--- src/rtl/icache.sv ---
// Direct-mapped, read-only instruction cache with single-word refill and hit/miss counters.
// Hits are combinational; a miss latches its address and refills over the iREN/iwait handshake.
module icache #(
  parameter int unsigned IDX_W = 4,
  parameter int unsigned TAG_W = 26
) (
  input  logic        CLK,
  input  logic        nRST,
  input  logic        imemREN,
  input  logic [31:0] imemaddr,
  input  logic        halt,
  output logic        ihit,
  output logic [31:0] imemload,
  output logic        iREN,
  output logic [31:0] iaddr,
  input  logic        iwait,
  input  logic [31:0] iload,
  output logic [31:0] hit_count,
  output logic [31:0] miss_count
);

  localparam int unsigned FRAMES = 1 << IDX_W;

  typedef enum logic {IDLE, FETCH} state_t;

  state_t state, state_next;

  logic             valid [FRAMES];
  logic [TAG_W-1:0] tags  [FRAMES];
  logic [31:0]      data  [FRAMES];

  // Word address of the outstanding miss; byte offset is never needed.
  logic [31:2]      miss_addr;

  logic [IDX_W-1:0] idx, miss_idx;
  logic [TAG_W-1:0] tag, miss_tag;
  logic             hit, start_miss, fill;
  logic             unused_addr_bits;

  assign idx              = imemaddr[IDX_W+1:2];
  assign tag              = imemaddr[31:IDX_W+2];
  assign miss_idx         = miss_addr[IDX_W+1:2];
  assign miss_tag         = miss_addr[31:IDX_W+2];
  assign unused_addr_bits = ^imemaddr[1:0];

  assign hit      = imemREN && !halt && (state == IDLE) && valid[idx] && (tags[idx] == tag);
  assign ihit     = hit;
  assign imemload = hit ? data[idx] : '0;
  assign iREN     = (state == FETCH);
  assign iaddr    = (state == FETCH) ? {miss_addr, 2'b00} : '0;

  always_comb begin
    state_next = state;
    start_miss = 1'b0;
    fill       = 1'b0;
    unique case (state)
      IDLE: begin
        if (imemREN && !halt && !hit) begin
          start_miss = 1'b1;
          state_next = FETCH;
        end
      end
      FETCH: begin
        if (!iwait) begin
          fill       = 1'b1;
          state_next = IDLE;
        end
      end
    endcase
  end

  always_ff @(posedge CLK or negedge nRST) begin
    if (!nRST) begin
      state      <= IDLE;
      miss_addr  <= '0;
      hit_count  <= '0;
      miss_count <= '0;
    end else begin
      state <= state_next;
      if (start_miss) begin
        miss_addr <= imemaddr[31:2];
        if (miss_count != '1) miss_count <= miss_count + 32'd1;
      end
      if (hit && hit_count != '1) hit_count <= hit_count + 32'd1;
    end
  end

  always_ff @(posedge CLK or negedge nRST) begin
    if (!nRST) begin
      for (int unsigned i = 0; i < FRAMES; i++) begin
        valid[i] <= 1'b0;
        tags[i]  <= '0;
        data[i]  <= '0;
      end
    end else if (fill) begin
      valid[miss_idx] <= 1'b1;
      tags[miss_idx]  <= miss_tag;
      data[miss_idx]  <= iload;
    end
  end

endmodule

--- config.mk ---
export PLATFORM = asap7
export DESIGN_NAME = icache
export DESIGN_NICKNAME = d
export VERILOG_FILES = /design/src/rtl/icache.sv
export SDC_FILE = /design/constraint.sdc
export NUM_CORES = 1
export LEC_CHECK = 0
export ABC_AREA = 1
export BUFFER_PORTS_ARGS = -buffer_cell BUFx2_ASAP7_75t_R
export CORE_ASPECT_RATIO = 1.5
export CORE_MARGIN = 1.2
export CORE_UTILIZATION = 50
export CORNER = TC
export CTS_CLUSTER_SIZE = 20
export DETAILED_ROUTE_END_ITERATION = 8
export GPL_ROUTABILITY_DRIVEN = 1
export PLACE_DENSITY_LB_ADDON = 0.15
export RECOVER_POWER = 25
export SETUP_SLACK_MARGIN = 15.0
export SLEW_MARGIN = 5
export SYNTH_ARGS = -nofsm -noshare
export SYNTH_HDL_FRONTEND = slang
export SYNTH_SLANG_ARGS = --single-unit
--- constraint.sdc ---
# times in ps, capacitances in fF
create_clock -name CLK -period 530 [get_ports CLK]
set_clock_uncertainty 15 [all_clocks]
set_input_delay 53 -clock CLK [delete_from_list [all_inputs] [get_ports CLK]]
set_output_delay 53 -clock CLK [all_outputs]
set_load 1 [all_outputs]
### Word level (Yosys, flattened, before mapping)

Cells that the tools add are included.

* register bits: 1039
* input port bits: 69
* output and inout bits: 130

* add/sub/neg operators: 2
* order comparisons: 3
* equality and inequality tests: 3
* muxes and demuxes: 25
* bitwise gates (word level): 4
* reductions and logical operators: 10

Operator list (number)
* 512-bit bitwise mux: 1
* 416-bit bitwise mux: 1
* 32-bit two-way mux: 5
* 32-bit binary-select mux with 4-bit select: 1
* 32-bit demux with 4-bit select: 1
* 26-bit binary-select mux with 4-bit select: 1
* 26-bit demux with 4-bit select: 1
* 26-bit two-way mux: 3
* 32-bit by 1-bit adder with 32-bit output (second input constant): 2
* 32-bit != test (second input constant): 2
* 26-bit == test: 1
* 16-bit OR: 1
* 5-bit >= comparator (second input constant): 2
* 4-bit NOT with 5-bit output: 2
* 1-bit two-way mux: 8
* 1-bit logical AND: 7
* 5-bit by 1-bit < comparator with 1-bit output (second input constant): 1
* 1-bit binary-select mux with 4-bit select: 1
* 1-bit demux with 4-bit select: 1
* 1-bit logical NOT: 2
* 1-bit case mux with 2 select lines: 1
* 2-bit AND reduction: 1
* 1-bit NOT: 1

### Longest topological paths before layout

Gate-level depths: netlist of run 1.

* word-level depth: 11
* depth in mapped cells: 20

### Worst setup path before layout of run 1

Ideal clock, no wire load.

* path type: input to output
* from: input imemaddr[3]
* to: output imemload[22]
* arrival: 394.8 ps
* required time: 462.0 ps
* slack: 67.2 ps
* cell stages on the path: 15
* path buffers: 4
* cells stage by stage: BUFx6f > INVx3 > BUFx3 > BUFx3 > OAI21x1 > OAI21x1 > OAI21x1 > NOR2x1 > NOR2x1 > NAND2x1 > AND4x1 > AND4x1 > NAND2x1 > BUFx2 > NOR3x1

* word-level cells in the longest chain between the ends: 7
* elaborated cells on any way between the ends: 14

Ends and longest elaborated chain
* start, declared: line 10 `input logic [31:0] imemaddr,`
* 4-bit NOT with 5-bit output (not written as such) (*): line 46, 48
* 26-bit binary-select mux with 4-bit select or 1-bit binary-select mux with 4-bit select (tied branches): line 46 `assign hit = imemREN && !halt && (state == IDLE) && valid[idx] && (tags[idx] == tag);`
* 26-bit two-way mux (not written as such) or 1-bit two-way mux (tied branches) (2 in series): line 46
* 26-bit == test or 1-bit logical AND (tied branches): line 46
* 1-bit logical AND: line 46
* 32-bit two-way mux (*): line 48 `assign imemload = hit ? data[idx] : '0;`
* end, declared: line 13 `output logic [31:0] imemload,`

Mark *: on every way between the ends. The rest lies on a longest branch, timed or not. The select of a mux whose other input is x is not followed.

### Worst setup path after layout of run 1

* from: input imemaddr[2]
* to: output imemload[0]

The elaborated chain is that of the path after synthesis.

==> results.yml, run 1 <==
run_status:
  status: "finished, violations left"
  failed_checks: "capacitance limit, slew limit, setup timing"
pwr:
  power_density_nw_per_um2: 9890
  p_sw_frac: 0.317
  seqPwrFrac: 0.481
  total_power_mw: 9.42
  p_comb_frac: 0.316
  power.share.clock: 0.203
  p_int_mw: 6.43
  p_switching_mw: 2.98
  p_leak_nw: 612
  peakVddDrop_mv: 5.34
hold_path:
  min_path_cells: 4
  hold_path_startpoint: "iload[26]"
  hold_path_class: "input pin to flip-flop"
  whs_endpoint: "data[506]$_DFFE_PN0P_"
floorplanning:
  dieArea_um2: 1890
  die_h_um: 52.7
  initial_core_util: 0.505
  ios: 199
  die_w_um: 35.9
  num_rows: 185
  design.core.area_um2: 1670
clock_network:
  htree_levels: 2
  cts_sinks: 1039
  path_clk_slew_ps: 18
  cts_buffers: 58
  cts_tree: "built"
  root_buffer: "BUFx16f"
  clock_path_buffers: 3
  clock_latency_ps: 102
layout:
  fin_util: 0.570
  num-nets-final: 7256
  instances_no_fill: 7659
  drive_above_1_share: 0.132
  area_growth_pct: 12.9
  num-fill-cells: 8995
  design_area_um2: 952
  diodes: 0
timing:
  finalMaxSlewViolations: 359
  final-setup-viol-count: 33
  final.period_utilization: 1.07
  fmax_mhz: 1770
  final.setup.tns_ps: -874
  hold_violations: 0
  holdWs_ps: 15.9
  slew-limit-headroom: -1.01
  worst_slew_pin_slew_ps: 644
  fin_ws_ps: -35.6
  rsz0062_at_grt: "yes"
  final.min_clock_period_ps: 566
yosys:
  synthArstFlopShare: 1.00
  synth_compound_area_frac: 0.254
  synth_area_per_cell_um2: 0.141
  synth_common_cells: "AO21x1, NOR2x1, DFFASRHQNx1"
  synth.yosys.warnings: 1
  ys.flop_type: "DFFASRHQNx1"
  synth_comb_area_leader: "compound AO/OA/AOI/OAI gates"
  synthTopCellsByArea: "DFFASRHQNx1, AO21x1, NOR2x1, AOI21x1, NAND2x1"
  synth_xor_xnor_area_share: 0.0126
  ys_seq_area_frac: 0.467
  synth.most_common_cell: "AO21x1"
  synth_fa_ha_area_frac: 0
  synthDistinctLibCells: 37
  synth-simple-area-share: 0.204
  synth-seq-cells: 1039
  syn_inst: 5964
  yosysTopAreaCell: "DFFASRHQNx1"
  synth_area_um2: 843
  netlist.area_leader.share: 0.467
worst_setup_path:
  crit_required_ps: 462
  crit-reg2reg-launch: "hit_count[0]$_DFFE_PN0P_"
  end_kind: "primary output"
  cp.arrival_ps: 498
  r2r_cells: 13
  path_class: "input pin to primary output"
  crit-reg2reg-capture: "hit_count[20]$_DFFE_PN0P_"
  worst_setup_path_start_kind: "input pin"
  ff2ff_setup_slack_ps: 54
  cp_max_fo: 67
place:
  port_buffers: 194
  dp.cells: 7396
  hpwl_um: 12700
  routabilityCongestion: 0.576
  place_ws_ps: -12.4
  dpl_cell_area_um2: 908
route:
  finalWirelength_um: 20500
  routed_via_density: 7.67
  drt_iter0_markers: 1297
  ant_nets: 0
  first_pass_iters: 4
  drcViolationCount: 0
  wl_per_cell_um: 2.67
  num_vias: 58700
global_route:
  grt_pass1_wl_um: 30700
  grt_max_degree: 113
  grt_overflow: 0
  first_global_vias: 52700
  grt_usage: 0.126
run:
  maxCapViolations: 2
-- cell families after synthesis --
group,count (synthesis)
DFF,1039
AOI/OAI and AO/OA,2202
xor gates and xnor gates,66
and+or+nand+nor,1853
buffers and inverters,802
other,2
-- state kept, by name (all words and copies together), names as in the netlist --
name        count
data          512
tags          416
hit_count      32
miss_count     32
miss_addr      30
valid          16
iREN            1
-- placed cells by master, fill, tap and decap left out, types with 5 or more instances in the layout --
| master | instances |
|---|---|
| AND2x2 | 85 |
| AND2x4 | 5 |
| AND3x1 | 46 |
| AND4x1 | 12 |
| AO21x1 | 1471 |
| AOI211x1 | 8 |
| AOI21x1 | 392 |
| BUFx10 | 20 |
| BUFx12f | 8 |
| BUFx16f | 8 |
| BUFx2 | 352 |
| BUFx24 | 58 |
| BUFx3 | 167 |
| BUFx6f | 72 |
| DFFASRHQNx1 | 1039 |
| INVx1 | 291 |
| NAND2x1 | 414 |
| NAND3x1 | 83 |
| NOR2x1 | 1108 |
| NOR3x1 | 35 |
| NOR3x2 | 7 |
| OA211x2 | 14 |
| OA21x2 | 37 |
| OA22x2 | 5 |
| OAI21x1 | 272 |
| OR2x2 | 19 |
| OR3x1 | 22 |
| TIEHIx1 | 1039 |
| XOR2x2 | 65 |
-- critical path: stages --
cell,delay (ps)
BUFx8,31
BUFx24,40
OR2x2,43
AOI21x1,17
INVx1,13
NAND2x1,15
AOI21x1,12
OAI21x1,29
AND3x1,30
AND4x1,33
NAND2x1,14
BUFx10,28
BUFx3,29
NOR3x1,21
BUFx2,27
-- power by group through the flow --
stage               clock, mW  combinational [mW]  sequential [mW]
floorplan                   0                2.60             4.47
global placement            0                2.85             4.56
detailed placement          0                2.88             4.57
CTS                      1.92                2.93             4.53
global route             1.99                3.13             4.59
finish                   1.91                2.98             4.53
-- routing by layer --
| metal | vias to the layer above | GRT usage | wire (um) | share of wire |
|---|---|---|---|---|
| M4 | 229 | 0.0160 | 1930 | 0.094 |
| M6 | 14 | 0.0000324 | 1 | 0.000049 |
| M7 | - | 0.000872 | 16 | 0.00078 |
| M1 | 21000 | - | - | - |
| M2 | 34100 | 0.301 | 7390 | 0.36 |
| M3 | 3416 | 0.278 | 10800 | 0.53 |
| M5 | 4 | 0.0148 | 317 | 0.015 |
-- worst max path at each step --
stage                     slack, ps  cells past startpoint           end             startpoint
final                           -36                     15   imemload[0]            imemaddr[2]
after global routing            -36                     16   imemload[6]            imemaddr[2]
after CTS                       -22                     14  imemload[12]  tags[335]$_DFFE_PN0P_
after detailed placement        -12                     17   imemload[4]            imemaddr[2]
after global placement          -17                     16   imemload[4]            imemaddr[2]
after floorplan                  67                     15  imemload[22]            imemaddr[3]
-- repair_timing --
item / CTS / global route
hold buffers: 157 / 0
pin swaps: 3 / 12
setup endpoints to repair: 33 / 33
endpoints found under the hold margin: 610 / 0
setup buffers: 7 / 22
gates cloned: 1 / 7
-- cell type report --
cell class                 instances  area (um2)  share of cell area
tie                             1041        45.5              0.0478
tap                              463        13.5              0.0142
timing repair buffer             628        60.5              0.0636
sequential                      1039         394               0.414
inverter                         298        13.6              0.0143
clock inverter                     5        1.36             0.00142
clock buffer                      64        25.4              0.0267
multi-input combinational       4121         398               0.418
Note: power is estimated with default switching activity, not from simulation.
==> run 2, diff against run 1 <==
--- a/config.mk
+++ b/config.mk
@@ -14,7 +14,7 @@
 export CTS_CLUSTER_SIZE = 20
 export DETAILED_ROUTE_END_ITERATION = 8
 export GPL_ROUTABILITY_DRIVEN = 1
-export PLACE_DENSITY_LB_ADDON = 0.15
+export PLACE_DENSITY = 0.74
 export RECOVER_POWER = 25
 export SETUP_SLACK_MARGIN = 15.0
 export SLEW_MARGIN = 5
==> run 2 against run 1 <==
Compared with the run above:
- design area increased by 0.32%
- the run still ends with capacitance limit, slew limit, setup timing unresolved
- critical path type unchanged
- global-route usage decreased by 0.22 points
- first-iteration DRC count rose by 0.93%
- hold slack got worse by 2.4 ps
- largest power group unchanged
- wire length is 3.0% lower
- register-to-register slack worse by 14 ps
- worst setup slack improved by 22 ps
==> results.yml, run 2 (synthesis results as in run 1) <==
clock_network:
  path_clk_slew_ps: 15
  cts_tree: "built"
  cts_buffers: 58
  clock_path_buffers: 3
  clock_latency_ps: 107
  cts_sinks: 1039
  htree_levels: 2
  root_buffer: "BUFx16f"
route:
  wl_per_cell_um: 2.58
  routed_via_density: 7.66
  num_vias: 59000
  finalWirelength_um: 19900
  ant_nets: 0
  drcViolationCount: 0
  drt_iter0_markers: 1309
  first_pass_iters: 6
layout:
  diodes: 0
  final_common_cell: "AO21x1"
  instances_no_fill: 7704
  design_area_um2: 955
  largest_reg_flops: 512
  area_growth_pct: 13.3
  final_cell_mix: "AO21x1, NOR2x1, DFFASRHQNx1, TIEHIx1, NAND2x1"
  top_regs: "data: 512 flops, tags: 416 flops"
  num-nets-final: 7301
  drive_above_1_share: 0.137
  largest_register: "data"
place:
  hpwl_um: 12500
  dpl_cell_area_um2: 909
  routabilityCongestion: 0.581
  dp.cells: 7415
  port_buffers: 194
run:
  maxCapViolations: 1
worst_setup_path:
  cp_max_fo: 27
  r2r_cells: 13
  crit_required_ps: 462
  end_kind: "primary output"
  cp.arrival_ps: 476
  path_class: "input pin to primary output"
  worst_setup_path_start_kind: "input pin"
floorplanning:
  design.core.area_um2: 1670
  ios: 199
  initial_core_util: 0.505
  die_w_um: 35.9
  dieArea_um2: 1890
  die_h_um: 52.7
  num_rows: 185
pwr:
  total_power_mw: 9.45
  power_density_nw_per_um2: 9900
  p_leak_nw: 615
  peakVddDrop_mv: 4.79
timing:
  slew-limit-headroom: -0.962
  fmax_mhz: 1840
  final.setup.tns_ps: -261
  worst_slew_pin_slew_ps: 628
  hold_violations: 0
  final.period_utilization: 1.03
  finalMaxSlewViolations: 451
  rsz0062_at_grt: "yes"
  final.min_clock_period_ps: 544
  holdWs_ps: 13.5
  final-setup-viol-count: 32
  fin_ws_ps: -13.9
hold_path:
  min_path_cells: 4
  hold_path_class: "input pin to flip-flop"
global_route:
  first_global_vias: 53400
  grt_overflow: 0
  grt_util_m2: 0.294
  m4_usage: 0.0194
  top_usage_layer: "M2"
  grt_pass1_wl_um: 30400
  grt_max_degree: 134
  grt_usage: 0.124
  grt_use_m3: 0.273
run_status:
  status: "finished, violations left"
  failed_checks: "capacitance limit, slew limit, setup timing"
## run 2: per-stage QoR
stage	setup slack (ps)	utilization
2_1_floorplan	67.2	-
3_3_place_gp	-5.11	0.544
3_5_place_dp	-4.65	0.544
4_1_cts	-12.5	0.571
5_1_grt	-31.1	0.572
6_report	-13.9	0.572
## run 2: area by class of cell
| cell class | count | area (um2) |
|---|---|---|
| Inverter | 298 | 13.4 |
| Tie cell | 1041 | 45.5 |
| Timing Repair Buffer | 673 | 63.7 |
| Sequential cell | 1039 | 394 |
| Clock inverter | 5 | 1.94 |
| Multi-Input combinational cell | 4121 | 397 |
| Tap cell | 463 | 13.5 |
| Fill cell | 8521 | 715 |
| Clock buffer | 64 | 25.5 |
## run 2: final timing paths
check | slack, ps | to | startpoint
hold reg to reg | 40 | valid[6]$_DFFE_PN0P_ | valid[6]$_DFFE_PN0P_
setup / recovery | -14 | imemload[6] | imemaddr[2]
min in group asynchronous | 31 | tags[296]$_DFFE_PN0P_ | nRST
setup reg to reg | 40 | hit_count[4]$_DFFE_PN0P_ | hit_count[0]$_DFFE_PN0P_
max in group asynchronous | 149 | data[267]$_DFFE_PN0P_ | nRST
hold / removal | 14 | data[151]$_DFFE_PN0P_ | iload[23]
## run 2: what timing repair did
item,4_1_cts,5_1_grt
gates resized for setup,21,13
hold buffers,174,0
setup buffers,37,4
cloned,0,0
setup endpoints to repair,33,33
endpoints found under the hold margin,773,0
pin swaps,16,6
## run 2: worst max-delay path, stage by stage
cell	delay, ps
BUFx8	25
INVx8	20
BUFx6f	42
NOR2x1	21
OAI21x1	16
AOI21x1	15
NAND2x1	26
NAND2x1	19
NAND2x1	21
AND3x1	28
AND4x1	40
NAND2x2	17
BUFx6f	25
BUFx12f	27
NOR3x1	12
BUFx3	20
## run 2: power breakdown
| part | switching, mW | internal (mW) | total [mW] | leakage, nW |
|---|---|---|---|---|
| combinational | 1.37 | 1.64 | 3.01 | 389 |
| clock | 0.816 | 1.10 | 1.91 | 43.0 |
| sequential | 0.819 | 3.71 | 4.53 | 183 |
| total | 3.00 | 6.45 | 9.45 | 615 |
## run 2: layer usage
metal  vias up  wire length (um)
M5           0               264
M1       21100                 -
M3        4277             10500
M7           -                 0
M2       33400              6610
M6           0                 0
M4         227              2480
==> run 3, diff against run 2 <==
--- a/config.mk
+++ b/config.mk
@@ -8,9 +8,10 @@
 export ABC_AREA = 1
 export BUFFER_PORTS_ARGS = -buffer_cell BUFx2_ASAP7_75t_R
 export CORE_ASPECT_RATIO = 1.5
-export CORE_MARGIN = 1.2
+export CORE_MARGIN = 1.5
 export CORE_UTILIZATION = 50
 export CORNER = TC
+export CTS_CLUSTER_DIAMETER = 50
 export CTS_CLUSTER_SIZE = 20
 export DETAILED_ROUTE_END_ITERATION = 8
 export GPL_ROUTABILITY_DRIVEN = 1
==> run 3 against run 2 <==
Compared with the run above:
- the run ends with slew limit, setup timing unresolved
- die area up 2.8%
- cell count down 0.70%
- worst setup slack worse by 3.4 ps
- register-to-register slack better by 11 ps
- hold slack better by 0.64 ps
- via count up 0.57%
- wire length up 2.4%
- largest power group unchanged
- highest routed layer unchanged
==> results.yml, run 3 (synthesis results as in run 1) <==
run_status:
  status: "finished, violations left"
  failed_checks: "slew limit, setup timing"
timing:
  fmax_mhz: 1830
  holdWs_ps: 14.2
  hold_violations: 0
  final-setup-viol-count: 33
  slew-limit-headroom: -0.792
  finalMaxSlewViolations: 546
  fin_ws_ps: -17.2
  rsz0062_at_grt: "yes"
  worst_slew_pin_slew_ps: 573
  final.period_utilization: 1.03
  final.min_clock_period_ps: 547
pwr:
  p_int_mw: 6.40
  power_density_nw_per_um2: 9890
  p_leak_nw: 610
  power.share.clock: 0.198
  p_sw_frac: 0.318
  seqPwrFrac: 0.483
  p_comb_frac: 0.319
  peakVddDrop_mv: 4.55
  total_power_mw: 9.39
  p_switching_mw: 2.99
route:
  drcViolationCount: 0
  ant_nets: 0
  routed_via_density: 7.76
  num_vias: 59300
  finalWirelength_um: 20300
  wl_per_cell_um: 2.66
  first_pass_iters: 4
  drt_iter0_markers: 1524
layout:
  largest_reg_flops: 512
  num-nets-final: 7254
  design_area_um2: 950
  drive_above_1_share: 0.131
  fin_util: 0.568
  top_regs: "data: 512 flops, tags: 416 flops"
  final_cell_mix: "AO21x1, NOR2x1, DFFASRHQNx1, TIEHIx1, NAND2x1"
  area_growth_pct: 12.7
  final_common_cell: "AO21x1"
  largest_register: "data"
  diodes: 0
worst_setup_path:
  end_kind: "primary output"
  cp_num_buf_inv: 7
  crit_required_ps: 462
  slowest_delay_ps: 39
  path_class: "input pin to primary output"
  crit_start: "imemaddr[2]"
  worst_setup_path_start_kind: "input pin"
  cp_slowest_cell: "BUFx10"
  cp.arrival_ps: 479
  cp_top_family: "buffers and inverters"
  crit-reg2reg-launch: "hit_count[0]$_DFFE_PN0P_"
  cp_cell_sequence: "BUFx8, BUFx10, BUFx12f, AND2x2, INVx1, AOI21x1, AOI21x1, NAND2x1, NAND3x1, AOI22x1, AND3x1, NAND3x1, BUFx6f, BUFx6f, NOR3x1, BUFx3"
  cp_max_fo: 30
clock_network:
  cts_tree: "built"
  cts_buffers: 57
  clock_path_buffers: 3
  clock_latency_ps: 103
  root_buffer: "BUFx16f"
  path_clk_slew_ps: 15
  cts_sinks: 1039
  htree_levels: 2
place:
  routabilityCongestion: 0.575
  port_buffers: 194
  place_ws_ps: -0.191
  hpwl_um: 12700
  dpl_cell_area_um2: 908
global_route:
  grt_max_degree: 122
  grt_usage: 0.122
  grt_pass1_wl_um: 30700
  top_usage_layer: "M2"
  grt_overflow: 0
  grt_use_m3: 0.269
  m4_usage: 0.0187
  grt_util_m2: 0.288
  first_global_vias: 53300
floorplanning:
  num_rows: 185
  dieArea_um2: 1950
  design.core.area_um2: 1670
  die_w_um: 36.5
  ios: 199
  initial_core_util: 0.504
  die_h_um: 53.3
hold_path:
  hold_path_startpoint: "imemaddr[21]"
  hold_path_class: "input pin to flip-flop"
run:
  maxCapViolations: 0
-- run 3: routing by layer --
layer / vias to the layer above / wire length, um
M7: - / 0
M6: 0 / 0
M5: 0 / 399
M4: 250 / 2540
M3: 4369 / 10700
M2: 33800 / 6710
M1: 21000 / -
-- run 3: power by group through the flow --
stage               Combinational [mW]  Clock (mW)  Sequential, mW
CTS                               2.95        1.86            4.53
detailed placement                2.88           0            4.57
global route                      3.14        1.93            4.59
floorplan                         2.60           0            4.47
global placement                  2.85           0            4.56
finish                            3.00        1.86            4.54
-- run 3: per-stage QoR --
step,setup TNS [ps],std cells
after CTS,-537,7627
final,-381,7650
after global routing,-926,7650
after detailed placement,-0.235,7395
after floorplan,0,7003
after global placement,-9.43,7395
-- run 3: timing repair --
item / 4_1_cts / 5_1_grt
cloned: 1 / 2
setup buffers: 21 / 21
setup endpoints to repair: 33 / 33
hold buffers: 149 / 0
pin swaps: 14 / 18
endpoints found under the hold margin: 616 / 0
-- run 3: tightest hold or removal path: cells and delay by family --
| family | cells | cell delay, ps |
|---|---|---|
| AOI/OAI and AO/OA | 1 | 8 |
| buffers and inverters | 3 | 64 |
| and+or+nand+nor | 1 | 12 |
-- run 3: final timing paths --
kind | end | slack, ps | depth (start not counted)
worst max-delay path | imemload[6] | -17 | 16
worst min-delay path | miss_addr[21]$_DFFE_PN0P_ | 14 | 5
worst max register to register | hit_count[16]$_DFFE_PN0P_ | 51 | 13
worst min register to register | valid[8]$_DFFE_PN0P_ | 40 | 1
max in group asynchronous | data[183]$_DFFE_PN0P_ | 219 | 4
min in group asynchronous | miss_addr[3]$_DFFE_PN0P_ | 67 | 4
-- run 3: area by class of cell --
cell class / count / area [um2]
Multi-Input combinational cell: 4121 / 397
Clock buffer: 58 / 24.4
Timing Repair Buffer: 627 / 60.5
Fill cell: 8335 / 722
Clock inverter: 3 / 1.31
Tap cell: 463 / 13.5
Tie cell: 1041 / 45.5
Inverter: 298 / 13.4
Sequential cell: 1039 / 394
